[config.mk]
export PLATFORM = ihp-sg13g2
export DESIGN_NAME = ptr_sync_multi
export DESIGN_NICKNAME = d
export VERILOG_FILES = /design/src/rtl/ptr_sync_multi.sv
export SDC_FILE = /design/constraint.sdc
export NUM_CORES = 1
export LEC_CHECK = 0
export BUFFER_PORTS_ARGS = -buffer_cell sg13g2_buf_2
export CAP_MARGIN = 5
export CORE_AREA = 24 24 87 90
export DETAILED_ROUTE_END_ITERATION = 10
export DIE_AREA = 0 0 111 114
export PLACE_DENSITY = 0.64
export SLEW_MARGIN = 20
export SYNTH_ARGS = -nofsm -noshare
export SYNTH_HDL_FRONTEND = slang
export SYNTH_SLANG_ARGS = --single-unit
[constraint.sdc]
create_clock -name clk -period 1.1 [get_ports clk]
set_input_delay 0.33 -clock clk [delete_from_list [all_inputs] [get_ports clk]]
set_output_delay 0.33 -clock clk [all_outputs]
set_load 0.02 [all_outputs]
[src/rtl/ptr_sync_multi.sv]
// ptr_sync_multi
//   Multi-channel pointer synchroniser for the pointer crossings of async
//   FIFO / AXIS data-FIFO cores. Each channel samples its asynchronous
//   pointer through NUM_STG back-to-back flops. It can optionally require the
//   sampled value to stay stable for FILTER_CYC extra cycles before it is
//   accepted. In Gray mode it converts the accepted value to binary and
//   flags any accepted change of more than one bit.
//
//   A value first sampled on edge k appears on ptr_out NUM_STG+FILTER_CYC
//   edges later. It is still flagged by ptr_upd for one cycle.
//
// Ports
//   clk         single clock for all state
//   rst         synchronous, active-high reset (clears every flop)
//   ptr_in      NUM_CH async pointers, channel c at [c*PTR_W +: PTR_W]
//   err_clr     clears err_sticky on all channels (a new err wins)
//   ptr_out     registered synchronised pointer (binary when GRAY_IN=1)
//   ptr_upd     one-cycle pulse per channel when ptr_out changed
//   err         one-cycle pulse per channel on an illegal multi-bit Gray jump
//   err_sticky  latched err, held until err_clr
module ptr_sync_multi #(
  parameter int FIFO_DEPTH = 16,
  parameter int NUM_STG    = 2,
  parameter int NUM_CH     = 1,
  parameter int GRAY_IN    = 1,
  parameter int FILTER_CYC = 0
) (
  input  logic                                         clk,
  input  logic                                         rst,
  input  logic [NUM_CH*($clog2(FIFO_DEPTH)+1)-1:0]     ptr_in,
  input  logic                                         err_clr,
  output logic [NUM_CH*($clog2(FIFO_DEPTH)+1)-1:0]     ptr_out,
  output logic [NUM_CH-1:0]                            ptr_upd,
  output logic [NUM_CH-1:0]                            err,
  output logic [NUM_CH-1:0]                            err_sticky
);

  localparam int PTR_W = $clog2(FIFO_DEPTH) + 1;
  localparam int CNT_W = (FILTER_CYC > 1) ? $clog2(FILTER_CYC) : 1;

  function automatic logic [PTR_W-1:0] gray2bin(input logic [PTR_W-1:0] g);
    logic [PTR_W-1:0] b;
    b[PTR_W-1] = g[PTR_W-1];
    for (int i = PTR_W - 2; i >= 0; i--) begin
      b[i] = b[i+1] ^ g[i];
    end
    return b;
  endfunction

  for (genvar gi = 0; gi < NUM_CH; gi++) begin : g_ch
    // Pure flop-to-flop chain so the placer can pack it tightly.
    (* ASYNC_REG = "TRUE" *) logic [PTR_W-1:0] stg_reg [NUM_STG];

    logic [PTR_W-1:0] s;
    logic [PTR_W-1:0] held_reg;
    logic [PTR_W-1:0] out_reg;
    logic [PTR_W-1:0] diff;
    logic             accept;
    logic             change;
    logic             jump;
    logic             upd_reg;
    logic             err_reg;
    logic             sticky_reg;

    assign s = stg_reg[NUM_STG-1];

    always_ff @(posedge clk) begin
      if (rst) begin
        for (int i = 0; i < NUM_STG; i++) begin
          stg_reg[i] <= '0;
        end
      end else begin
        stg_reg[0] <= ptr_in[gi*PTR_W +: PTR_W];
        for (int i = 1; i < NUM_STG; i++) begin
          stg_reg[i] <= stg_reg[i-1];
        end
      end
    end

    if (FILTER_CYC > 0) begin : g_filt
      localparam logic [CNT_W-1:0] CNT_MAX = CNT_W'(FILTER_CYC - 1);

      logic [PTR_W-1:0] prev_reg;
      logic [CNT_W-1:0] cnt_reg;

      // cnt counts consecutive equal samples and saturates at F-1. Accept once
      // the last F+1 samples agree.
      always_ff @(posedge clk) begin
        if (rst) begin
          prev_reg <= '0;
          cnt_reg  <= '0;
        end else begin
          prev_reg <= s;
          if (s != prev_reg) begin
            cnt_reg <= '0;
          end else if (cnt_reg != CNT_MAX) begin
            cnt_reg <= cnt_reg + CNT_W'(1);
          end
        end
      end

      assign accept = (s == prev_reg) && (cnt_reg == CNT_MAX);
    end else begin : g_nofilt
      assign accept = 1'b1;
    end

    assign change = accept && (s != held_reg);
    assign diff   = s ^ held_reg;
    // More than one bit set <=> clearing the lowest set bit leaves something.
    assign jump   = (GRAY_IN != 0) && (|(diff & (diff - PTR_W'(1))));

    always_ff @(posedge clk) begin
      if (rst) begin
        held_reg   <= '0;
        out_reg    <= '0;
        upd_reg    <= 1'b0;
        err_reg    <= 1'b0;
        sticky_reg <= 1'b0;
      end else begin
        upd_reg <= 1'b0;
        err_reg <= 1'b0;
        if (change) begin
          held_reg <= s;
          out_reg  <= (GRAY_IN != 0) ? gray2bin(s) : s;
          upd_reg  <= 1'b1;
          err_reg  <= jump;
        end
        if (change && jump) begin
          sticky_reg <= 1'b1;
        end else if (err_clr) begin
          sticky_reg <= 1'b0;
        end
      end
    end

    assign ptr_out[gi*PTR_W +: PTR_W] = out_reg;
    assign ptr_upd[gi]                = upd_reg;
    assign err[gi]                    = err_reg;
    assign err_sticky[gi]             = sticky_reg;
  end

endmodule
==> results.json <==
{
  "status": "complete, no violations",
  "nFillCells": 216,
  "cap_violations": 0,
  "initial_utilization_pct": 42.4,
  "tightest_slew_ns": 0.121,
  "max_freq_mhz": 951,
  "timing.critical_path.buf_inv": 0,
  "cts_buffer_depth": 2,
  "n_tap_cell": 0,
  "grt_pass1_wl_um": 3560,
  "final_util_pct": 53.1,
  "tritoncts": "built",
  "io_buffers": 15,
  "dp_hpwl_um": 1670,
  "cp_top_family": "XOR/XNOR gates",
  "min_path_type": "reg2reg",
  "min_period_over_period_pct": 95.6,
  "antenna_left": 0,
  "drive_gt1_share_pct": 21.6,
  "period_needed_ns": 1.05,
  "setup-tns-final_ns": 0,
  "grt_max_degree": 9,
  "vias": 567,
  "ir_worst_vdd_uv": 3460,
  "die_h_um": 114,
  "required_ns": 1.19,
  "hold_buffers": 0,
  "gp_congestion": 0.498,
  "power_density_nw_per_um2": 771,
  "area_delta_synth_final_pct": 25.5,
  "ys_seq_area_share_pct": 66.9,
  "synthFlopType": "dfrbpq_1",
  "fin_hold_ws_ns": 0.268,
  "crit_slowest_cell": "dfrbpq_2",
  "cts_root_buf": "buf_2",
  "cp-end-kind": "register",
  "numCtsBuffers": 5,
  "slew_viol_final": 0,
  "finalHoldViolCount": 0,
  "crit_fanout": 3,
  "final_common_cell": "tiehi",
  "synth_area_um2": 1610,
  "firstDrtPassIters": 2,
  "antenna_found_initial": 0,
  "synth-seq-cells": 22,
  "postSynthAreaPerCell_um2": 21.8,
  "die_area_um2": 12700,
  "max_stage_delay_ns": 0.21,
  "clk_pin_slew_worst_paths_ns": 0.06,
  "post-place-ws_ns": -0.00327,
  "ys_warn_count": 1,
  "crit_arrival_ns": 1.14,
  "gr-total-overflow": 0,
  "setup.worst_path.class": "reg2reg",
  "chipWidth_um": 111,
  "grt_pass1_vias": 602,
  "clock_sinks": 22,
  "wl_per_cell_um": 17.5,
  "largest_reg_flops": 10,
  "clk_latency_ns": 0.20,
  "setup_slack_ns": 0.0481,
  "slew_headroom_pct": 95.2,
  "row_count": 16,
  "synth_cell_types": 19,
  "path_cells": "xor2_1, xor2_1, xor2_1, xor2_1, a21o_1",
  "setup_viol": 0,
  "pin_count": 16,
  "gr-usage-all-layers_pct": 2.80,
  "drv_fanout": 0,
  "final_cell_mix": "22 x tiehi, 20 x buf_2, 19 x nor2b_1",
  "path_common_cell": "xor2_1",
  "core_area_um2": 3800,
  "drt-initial-drc-count": 50,
  "cp-start-kind": "register",
  "synthCells": 74,
  "drcViolationCount": 0,
  "viasPerCell": 4.54,
  "diodes": 0,
  "fin_nets": 133,
  "h-tree-depth": 2,
  "power.leakage_nw": 120,
  "routed_wl_um": 2190,
  "rsz0062_at_grt": "yes",
  "finClkSkew_ns": 0.00276
}
layout make-up:
cell class	count	area (um^2)	area share [%]
Multi-Input combinational cell	45	484	24.0
Tie cell	22	160	7.90
Clock inverter	2	10.9	0.539
Sequential cell	22	1090	53.8
Timing Repair Buffer	27	223	11.0
Clock buffer	5	45.4	2.24
Inverter	2	10.9	0.539
synthesized netlist by cell type (2+ instances only):
| master | n | area, um^2 |
|---|---|---|
| dfrbpq_1 | 22 | 1080 |
| o21ai_1 | 3 | 27.2 |
| mux2_1 | 2 | 36.3 |
| xor2_1 | 5 | 72.6 |
| or2_1 | 2 | 18.1 |
| buf_1 | 3 | 21.8 |
| inv_1 | 2 | 10.9 |
| nor3_1 | 2 | 18.1 |
| nor2b_1 | 20 | 181 |
| xnor2_1 | 4 | 58.1 |
metrics by stage:
stage	std cells	cell area (um^2)	total power (W)
2_1_floorplan	95	1760	0.00126
3_3_place_gp	111	1900	0.00130
3_5_place_dp	111	1900	0.00130
4_1_cts	120	1970	0.00156
5_1_grt	125	2020	0.00162
6_report	125	2020	0.00156
path summary, 6_finish.rpt:
check                                      startpoint                    end  slack, ns  cells after the start
worst max-delay path            g_ch[0].stg_reg[0][9]             ptr_out[0]       0.05                      5
worst min-delay path            g_ch[0].stg_reg[0][3]  g_ch[0].stg_reg[0][8]       0.27                      1
worst max register to register  g_ch[0].stg_reg[0][9]             ptr_out[0]       0.05                      5
worst min register to register  g_ch[0].stg_reg[0][3]  g_ch[0].stg_reg[0][8]       0.27                      1
routing by layer:
layer / routed length, um / track usage (%) / vias to the layer above
Metal5: 0 / 0 / -
Metal3: 1000 / 4.32 / 6
Metal1: - / - / 331
Metal2: 1160 / 7.29 / 230
Metal4: 27 / 0 / 0
what timing repair did:
item | 4_1_cts | 5_1_grt
pin swaps | 2 | 9
setup endpoints to repair | 2 | 4
endpoints found under the hold margin | 0 | 0
setup buffers | 2 | 5
resized for setup | 0 | 7
power by group:
group	switching [W]	total [W]	internal, W
Clock	0.000165	0.000261	0.0000961
Sequential	0.0000124	0.00114	0.00113
Combinational	0.0000713	0.000153	0.0000815
Total	0.000249	0.00156	0.00131
cells by family after synthesis:
group | Yosys count | share of synthesized area, %
other | 1 | 0.450
XOR/XNOR | 9 | 8.11
AO/OA/AOI/OAI | 5 | 3.04
buffers and inverters | 6 | 2.93
flip-flops | 22 | 66.9
AND/OR/NAND/NOR | 29 | 16.3
multiplexers | 2 | 2.25
(Power assumes the default switching activity.)
